### src/rtl/alu_pkg.sv
// Shared ALU op encoding and small helpers for the pipelined ALU front end.
package alu_pkg;

  localparam int unsigned DATA_W = 32;
  localparam int unsigned OP_W   = 3;

  typedef enum logic [OP_W-1:0] {
    OP_AND = 3'b000,
    OP_OR  = 3'b001,
    OP_ADD = 3'b010,
    OP_SUB = 3'b110,
    OP_SLT = 3'b111
  } alu_op_e;

  function automatic logic is_legal_op(input logic [OP_W-1:0] op);
    case (alu_op_e'(op))
      OP_AND, OP_OR, OP_ADD, OP_SUB, OP_SLT: return 1'b1;
      default:                               return 1'b0;
    endcase
  endfunction

  // Subtract-style ops need +1 to complete the two's complement of B.
  function automatic logic op_cin(input logic [OP_W-1:0] op);
    return (op == OP_SUB) || (op == OP_SLT);
  endfunction

endpackage

### src/rtl/ALU32Bit.sv
// Combinational 32-bit ALU: ctl[2] inverts B, ctl[1:0] selects AND/OR/SUM/SLT.
module ALU32Bit (
  input  logic [31:0] i_a,
  input  logic [31:0] i_b,
  input  logic        i_cin,
  input  logic [2:0]  i_ctl,
  output logic [31:0] o_result,
  output logic        o_cout,
  output logic        o_ovf
);

  logic [31:0] w_bb;
  logic [31:0] w_sum;

  assign w_bb = i_ctl[2] ? ~i_b : i_b;
  assign {o_cout, w_sum} = 33'(i_a) + 33'(w_bb) + 33'(i_cin);
  assign o_ovf = (i_a[31] == w_bb[31]) && (w_sum[31] != i_a[31]);

  // SLT uses the sign of A-B corrected by overflow.
  always_comb begin
    o_result = '0;
    case (i_ctl[1:0])
      2'b00:   o_result = i_a & w_bb;
      2'b01:   o_result = i_a | w_bb;
      2'b10:   o_result = w_sum;
      default: o_result = {31'b0, w_sum[31] ^ o_ovf};
    endcase
  end

endmodule

### src/rtl/alu_pipe_frontend.sv
// Two-stage valid/ready pipeline (operand reg, result reg) around ALU32Bit,
// returning results and flags in order with a completed-transaction counter.
module alu_pipe_frontend #(
  parameter int unsigned TAG_W = 4,
  parameter int unsigned CNT_W = 16
) (
  input  logic             clk,
  input  logic             rst,
  input  logic             req_valid,
  output logic             req_ready,
  input  logic [2:0]       req_op,
  input  logic [31:0]      req_a,
  input  logic [31:0]      req_b,
  input  logic [TAG_W-1:0] req_tag,
  output logic             rsp_valid,
  input  logic             rsp_ready,
  output logic [31:0]      rsp_result,
  output logic             rsp_cout,
  output logic             rsp_zero,
  output logic             rsp_ovf,
  output logic             rsp_err,
  output logic [TAG_W-1:0] rsp_tag,
  output logic [CNT_W-1:0] done_count
);

  import alu_pkg::*;

  logic              r_s1_valid;
  logic [OP_W-1:0]   r_s1_op;
  logic [DATA_W-1:0] r_s1_a;
  logic [DATA_W-1:0] r_s1_b;
  logic [TAG_W-1:0]  r_s1_tag;

  logic              r_s2_valid;
  logic [DATA_W-1:0] r_s2_result;
  logic              r_s2_cout;
  logic              r_s2_zero;
  logic              r_s2_ovf;
  logic              r_s2_err;
  logic [TAG_W-1:0]  r_s2_tag;
  logic [CNT_W-1:0]  r_done_count;

  logic              w_s2_adv;
  logic              w_accept;
  logic              w_s1_move;
  logic              w_rsp_fire;
  logic              w_legal;
  logic              w_arith;
  logic [DATA_W-1:0] w_alu_result;
  logic              w_alu_cout;
  logic              w_alu_ovf;
  logic [DATA_W-1:0] w_result;
  logic              w_cout;
  logic              w_ovf;

  assign w_s2_adv   = !r_s2_valid || rsp_ready;
  assign req_ready  = !r_s1_valid || w_s2_adv;
  assign w_accept   = req_valid && req_ready;
  assign w_s1_move  = r_s1_valid && w_s2_adv;
  assign w_rsp_fire = r_s2_valid && rsp_ready;

  ALU32Bit u_alu (
    .i_a      (r_s1_a),
    .i_b      (r_s1_b),
    .i_cin    (op_cin(r_s1_op)),
    .i_ctl    (r_s1_op),
    .o_result (w_alu_result),
    .o_cout   (w_alu_cout),
    .o_ovf    (w_alu_ovf)
  );

  // Carry/overflow are only meaningful for ADD/SUB; illegal ops return zero.
  assign w_legal  = is_legal_op(r_s1_op);
  assign w_arith  = (r_s1_op == OP_ADD) || (r_s1_op == OP_SUB);
  assign w_result = w_legal ? w_alu_result : '0;
  assign w_cout   = w_arith && w_alu_cout;
  assign w_ovf    = w_arith && w_alu_ovf;

  // Stage 1: operand register.
  always_ff @(posedge clk or posedge rst) begin
    if (rst) begin
      r_s1_valid <= 1'b0;
      r_s1_op    <= '0;
      r_s1_a     <= '0;
      r_s1_b     <= '0;
      r_s1_tag   <= '0;
    end else begin
      if (w_accept) begin
        r_s1_valid <= 1'b1;
        r_s1_op    <= req_op;
        r_s1_a     <= req_a;
        r_s1_b     <= req_b;
        r_s1_tag   <= req_tag;
      end else if (w_s2_adv) begin
        r_s1_valid <= 1'b0;
      end
    end
  end

  // Stage 2: result register, held while the consumer stalls.
  always_ff @(posedge clk or posedge rst) begin
    if (rst) begin
      r_s2_valid  <= 1'b0;
      r_s2_result <= '0;
      r_s2_cout   <= 1'b0;
      r_s2_zero   <= 1'b0;
      r_s2_ovf    <= 1'b0;
      r_s2_err    <= 1'b0;
      r_s2_tag    <= '0;
    end else begin
      if (w_s1_move) begin
        r_s2_valid  <= 1'b1;
        r_s2_result <= w_result;
        r_s2_cout   <= w_cout;
        r_s2_zero   <= (w_result == '0);
        r_s2_ovf    <= w_ovf;
        r_s2_err    <= !w_legal;
        r_s2_tag    <= r_s1_tag;
      end else if (rsp_ready) begin
        r_s2_valid  <= 1'b0;
      end
    end
  end

  always_ff @(posedge clk or posedge rst) begin
    if (rst) begin
      r_done_count <= '0;
    end else if (w_rsp_fire) begin
      r_done_count <= r_done_count + CNT_W'(1);
    end
  end

  assign rsp_valid  = r_s2_valid;
  assign rsp_result = r_s2_result;
  assign rsp_cout   = r_s2_cout;
  assign rsp_zero   = r_s2_zero;
  assign rsp_ovf    = r_s2_ovf;
  assign rsp_err    = r_s2_err;
  assign rsp_tag    = r_s2_tag;
  assign done_count = r_done_count;

endmodule

### config.mk
export PLATFORM = asap7
export DESIGN_NAME = alu_pipe_frontend
export DESIGN_NICKNAME = d
export VERILOG_FILES = /design/src/rtl/alu_pkg.sv /design/src/rtl/ALU32Bit.sv /design/src/rtl/alu_pipe_frontend.sv
export SDC_FILE = /design/constraint.sdc
export NUM_CORES = 1
export LEC_CHECK = 0
export BUFFER_PORTS_ARGS = -buffer_cell BUFx2_ASAP7_75t_R
export CORE_ASPECT_RATIO = 1.4
export CORE_MARGIN = 1.2
export CORE_UTILIZATION = 50
export CORNER = TC
export DETAILED_ROUTE_END_ITERATION = 6
export PLACE_DENSITY = 0.75
export SYNTH_ARGS = -nofsm -noshare
export SYNTH_HDL_FRONTEND = slang
export SYNTH_HIERARCHICAL = 1
export SYNTH_MINIMUM_KEEP_SIZE = 0
export SYNTH_SLANG_ARGS = --single-unit
### constraint.sdc
# times in ps, capacitances in fF
create_clock -name clk -period 1188 [get_ports clk]
set_input_delay 178.2 -clock clk [delete_from_list [all_inputs] [get_ports clk]]
set_output_delay 178.2 -clock clk [all_outputs]
set_load 5 [all_outputs]
==> results of run 1 <==
## power by group through the flow
stage / clock network, µW / registers (µW) / logic (µW)
after floorplan: 0 / 163 / 366
after global placement: 0 / 163 / 409
after detailed placement: 0 / 164 / 413
after CTS: 140 / 161 / 414
after global routing: 145 / 163 / 432
final: 138 / 161 / 415
## cell type report
class / count / area share
inverter: 208 / 0.0510
multi-input combinational: 889 / 0.531
clock inverter: 12 / 0.0112
tap: 156 / 0.0252
tie: 129 / 0.0313
clock buffer: 20 / 0.0219
timing repair buffer: 140 / 0.0572
sequential: 129 / 0.271
## sequential cells by signal (all words and copies together) (netlist names)
name / count
rsp_err: 1
rsp_valid: 1
rsp_zero: 1
r_s1_valid: 1
rsp_tag: 4
done_count: 16
rsp_result: 32
r_s1_op: 3
rsp_cout: 1
r_s1_a: 32
rsp_ovf: 1
r_s1_tag: 4
r_s1_b: 32
## cell families after synthesis
| family | Yosys count | synth area share |
|---|---|---|
| AO/OA/AOI/OAI | 416 | 0.270 |
| XOR/XNOR | 103 | 0.103 |
| other | 1 | 0.000271 |
| flip-flops | 129 | 0.303 |
| adder cells (fa/ha/maj) | 46 | 0.0383 |
| buffers and inverters | 303 | 0.103 |
| AND/OR/NAND/NOR | 324 | 0.183 |
## placed cells by master, fill, tap and decap left out, drive strengths merged, types with 10 or more instances in the layout
cell type,instances
XOR2,49
OR3,49
OR4,14
XNOR2,54
OR2,10
AO221,40
AO22,11
MAJ,44
INV,217
TIEHI,129
AND2,57
AND3,69
OAI21,20
AND4,17
BUF,160
DFFASRHQN,129
OA21,119
NAND2,61
NOR2,31
OA211,16
AO21,174
AOI21,19
## through the flow
step                       util  setup slack (ps)
after global placement    0.548               401
final                     0.567               392
after detailed placement  0.548               394
after CTS                 0.567               389
after global routing      0.567               368
after floorplan               -               333
## worst paths after layout
| check | to | from |
|---|---|---|
| setup / recovery | rsp_zero | r_s1_op[2] |
| hold / removal | rsp_valid | r_s1_valid |
| setup reg to reg | rsp_zero | r_s1_op[2] |
| hold reg to reg | rsp_valid | r_s1_valid |
| max in group asynchronous | rsp_result[3] | rst |
| min in group asynchronous | rsp_result[10] | rst |
## per-layer routing
metal / up-vias / routed length (µm)
M7: - / 0
M6: 0 / 0
M5: 0 / 102
M4: 79 / 275
M3: 645 / 1770
M2: 6663 / 1260
M1: 4724 / -
==> results.txt, run 1 <==
status -> completed
dominant cells by area after synthesis -> DFFASRHQNx1 (30%), AO21x1 (9.4%), OA21x2 (7.5%)
Starting Density -> 0.507
CTS tree -> done
fill cell count -> 1761
wire length of the first global-routing pass -> 5380 µm
die height -> 23.7 µm
drt total wl -> 3400 µm
Slew Limit Fails -> 0
Tcrit/Tclk final -> 0.670
drt first pass iters -> 4
smallest hold slack -> 60.1 ps
path length in cells of the critical path -> 19
remaining antenna violation count -> 0
Layout Cells excl Fill -> 1683
library cells used by synthesis -> 40
internal power -> 413 µW
Net Sw Frac -> 0.421
CP peak stage delay -> 85 ps
register area -> 48.9 µm²
Relative slew margins -> 0.269
Avg Cell Area, Syn -> 0.122 µm²
worst slew pin tran -> 234 ps
Vias/cell -> 7.20
Cell Rows -> 78
proportion of layout cells with a drive suffix above 1 -> 0.345
DRC -> 0
top_reg_cell synth -> DFFASRHQNx1
Setup crit end kind -> flip-flop
VDD IR max -> 1.81 mV
Sink Count -> 129
Power Dens Cells -> 3960 nW/µm²
Total Routing Usage GR -> 0.0987
grt peak-use layer -> M2
Vias -> 12111
placed inst area -> 174 µm²
CP Max Fanout -> 46
CORE AREA -> 318 µm²
die span in x -> 17.6 µm
dpl hpwl -> 2570 µm
setup bufs post-CTS -> 0
Switch Pwr -> 301 µW
Reg power frac -> 0.226
IO Count -> 133
Hold Buf Count CTS -> 0
max_cap viols -> 0
post-synthesis sequential area ratio -> 0.303
Area growth, synth to finish -> 11.8%
Clk Latency, worst-skew pair -> 89 ps
crit path DAT -> 860 ps
Num CTS Buffers -> 17
Final Hold Viols -> 0
Sum Neg Setup Slack -> 0 ps
Worst Hold Class -> reg2reg
most common cell in the netlist -> INVx1
Worst Path Buf+Inv -> 2
final instance area -> 180 µm²
vias in the first global route -> 11060
DRT iter0 DRCs -> 305
synthesized area -> 161 µm²
H-Tree Depth -> 4
area leader, netlist -> DFFASRHQNx1
Max Freq -> 1.26 GHz
port bufs -> 132
die footprint -> 416 µm²
Comb pwr share -> 0.581
CTS root buf -> BUFx4
RSZ-0062 raised after global routing -> false
YS warnings -> 33
Worst Hold Depth -> 1
area share of the leading cell type in the synthesized netlist -> 0.303
Worst Reg-to-Reg Cells -> 19
most frequent cells after synthesis -> INVx1 (206), AO21x1 (174), DFFASRHQNx1 (129)
clock power share -> 0.193
GP Congestion -> 0.585
static leakage -> 0.123 µW
M3 Use GR -> 0.211
CP Class -> reg2reg
M4 GRT Util -> 0.0231
critical-path cell list -> INVx2, XNOR2x2, FAx1, INVx1, FAx1, NOR2x1, MAJx2, OR3x1, AO221x1, AO32x1, AND2x2, NAND2x1, OA211x2, OAI22x1, OR4x1, OR5x1, OR3x1, OA211x2, AOI21x1
Multi-input gate area -> 95.9 µm²
delay-heaviest family, CP -> simple AND/OR/NAND/NOR gates
ant diodes -> 0
Worst Skew -> 6.58 ps
CP required -> 1252 ps
crit start category -> flip-flop
#FFs+latches synth -> 129
clock-pin slew on the worst setup and hold paths -> 17 ps
Post-synth ARST share -> 1.00
crit path time final -> 796 ps
global route total overflow -> 0
Design Power -> 714 µW
Final #Nets -> 1591
wire per inst -> 2.02 µm
R2R setup slack -> 392 ps
# setup viols final -> 0
CTS resizes -> 0
largest net degree at the start of global routing -> 76
dpl cells -> 1651
Clock Tree Buf Depth -> 2
Synth Instances -> 1322
GR M2 Demand/Resource -> 0.216
Critical-path top delay cell -> INVx2
(Power assumes the default switching activity.)
==> run 2: changes to the inputs <==
==> constraint.sdc (replaced) <==
# times in ps, capacitances in fF
create_clock -name clk -period 757 [get_ports clk]
set_input_delay 113.55 -clock clk [delete_from_list [all_inputs] [get_ports clk]]
set_output_delay 113.55 -clock clk [all_outputs]
set_load 5 [all_outputs]
==> results.txt, run 2 (same netlist as run 1, synthesis figures left out) <==
Reg power frac -> 0.227
critical-path cell list -> INVx2, XNOR2x2, FAx1, INVx1, FAx1, NOR2x1, MAJx2, OR3x1, AO221x1, AO32x1, AND2x4, NAND2x1, OA211x2, OAI22x1, OR4x1, OR5x1, OR3x1, OA211x2, AOI21x1
Final #Nets -> 1595
Worst Reg-to-Reg Cells -> 19
Total Routing Usage GR -> 0.0981
# setup viols final -> 0
CTS resizes -> 0
DRT iter0 DRCs -> 277
Power Dens Cells -> 6140 nW/µm²
die span in x -> 17.6 µm
setup bufs post-CTS -> 0
largest net degree at the start of global routing -> 82
clock-pin slew on the worst setup and hold paths -> 17 ps
CTS tree -> done
Relative slew margins -> 0.219
proportion of layout cells with a drive suffix above 1 -> 0.347
CP Max Fanout -> 6
Design Power -> 1110 µW
Final Hold Viols -> 0
wire length of the first global-routing pass -> 5380 µm
Num CTS Buffers -> 17
most frequent cells in the layout -> INVx1 (203), AO21x1 (174), BUFx2 (132)
Switch Pwr -> 478 µW
Clock Tree Buf Depth -> 2
drt total wl -> 3390 µm
Net Sw Frac -> 0.428
RSZ-0062 raised after global routing -> false
Hold Buf Count CTS -> 0
CP peak stage delay -> 72 ps
status -> completed
H-Tree Depth -> 4
die footprint -> 416 µm²
crit start category -> flip-flop
CTS root buf -> BUFx4
port bufs -> 132
GP Congestion -> 0.586
dpl hpwl -> 2600 µm
wire per inst -> 2.01 µm
internal power -> 637 µW
RR Startpoint -> r_s1_op[2]
Comb pwr share -> 0.585
Cell Rows -> 78
Starting Density -> 0.507
Area growth, synth to finish -> 12.5%
clock power share -> 0.189
DRC -> 0
Setup crit end kind -> flip-flop
static leakage -> 0.123 µW
Tcrit/Tclk final -> 0.945
Max Freq -> 1.40 GHz
Clk Latency, worst-skew pair -> 91 ps
Vias -> 12131
Sink Count -> 129
ant diodes -> 0
placed inst area -> 175 µm²
crit path time final -> 716 ps
CP Class -> reg2reg
Sum Neg Setup Slack -> 0 ps
global route total overflow -> 0
Critical-path top delay cell -> DFFASRHQNx1
Vias/cell -> 7.19
worst slew pin tran -> 250 ps
vias in the first global route -> 10794
CP required -> 821 ps
CORE AREA -> 318 µm²
IO Count -> 133
die height -> 23.7 µm
drt first pass iters -> 4
reg2reg end -> rsp_zero
Worst Skew -> 9.30 ps
crit path DAT -> 780 ps
R2R setup slack -> 41 ps
smallest hold slack -> 43.9 ps
Worst Hold Class -> in2reg
Crit. Startpoint -> r_s1_op[2]
worst setup path end -> rsp_zero
fill cell count -> 1750
Slew Limit Fails -> 0
remaining antenna violation count -> 0
VDD IR max -> 2.82 mV
most common cell after layout, fill and taps aside -> INVx1
final instance area -> 182 µm²
max_cap viols -> 0
-- run 2: cell types whose count changed in the layout (fill, tap and decap cells not counted), sizes merged --
cell,previous run,this run
BUF,160,161
INV,217,216
CKINVDC,3,7
-- run 2: stage by stage --
stage / setup WS (ps) / cells / util
final: 41.3 / 1687 / 0.570
after global routing: 26.1 / 1687 / 0.570
after CTS: 46.3 / 1687 / 0.570
after detailed placement: 48.6 / 1655 / 0.550
after global placement: 58.7 / 1655 / 0.550
after floorplan: -27.7 / 1450 / -
-- run 2: worst max-delay path, delay by kind of cell, from the launching register on --
| family | cells | cell delay [ps] |
|---|---|---|
| AO/OA/AOI/OAI | 6 | 177 |
| XOR/XNOR | 1 | 42 |
| adder cells (fa/ha/maj) | 3 | 123 |
| buffers and inverters | 2 | 44 |
| flip-flops | 1 | 72 |
| AND/OR/NAND/NOR | 7 | 229 |
-- run 2: cell type report --
cell class              instances  area (µm²)  area share
tie cells                     129        5.64      0.0311
well taps                     156        4.55      0.0250
clock buffers                  17        3.37      0.0185
clock inverters                15        3.18      0.0175
repair buffers                144        10.8      0.0597
multi-input cells             889        95.9       0.528
inverters                     208        9.20      0.0507
flip-flops and latches        129        48.9       0.269
-- run 2: how the worst min path moves through the flow --
stage / start / end / slack (ps) / cells after the start
2_1_floorplan: rsp_zero / rsp_zero / 56 / 1
3_3_place_gp: r_s1_valid / rsp_valid / 63 / 1
3_5_place_dp: rsp_zero / rsp_zero / 64 / 1
4_1_cts: rsp_ready / rsp_valid / 39 / 2
5_1_grt: rsp_ready / rsp_valid / 37 / 2
6_report: rsp_ready / rsp_valid / 44 / 2
-- run 2: power groups by stage --
| stage | registers (µW) | logic, µW | clock network (µW) |
|---|---|---|---|
| 2_1_floorplan | 256 | 579 | 0 |
| 3_3_place_gp | 257 | 644 | 0 |
| 3_5_place_dp | 257 | 649 | 0 |
| 4_1_cts | 253 | 650 | 213 |
| 5_1_grt | 255 | 679 | 220 |
| 6_report | 253 | 652 | 210 |
-- run 2: metal layers --
layer  global-route usage  wire [µm]  up-vias
M7                      0          0        -
M2                  0.226       1260     6703
M3                  0.202       1730      632
M4                 0.0257        299       63
M5                 0.0241         92        0
M1                      -          -     4733
M6                      0          0        0
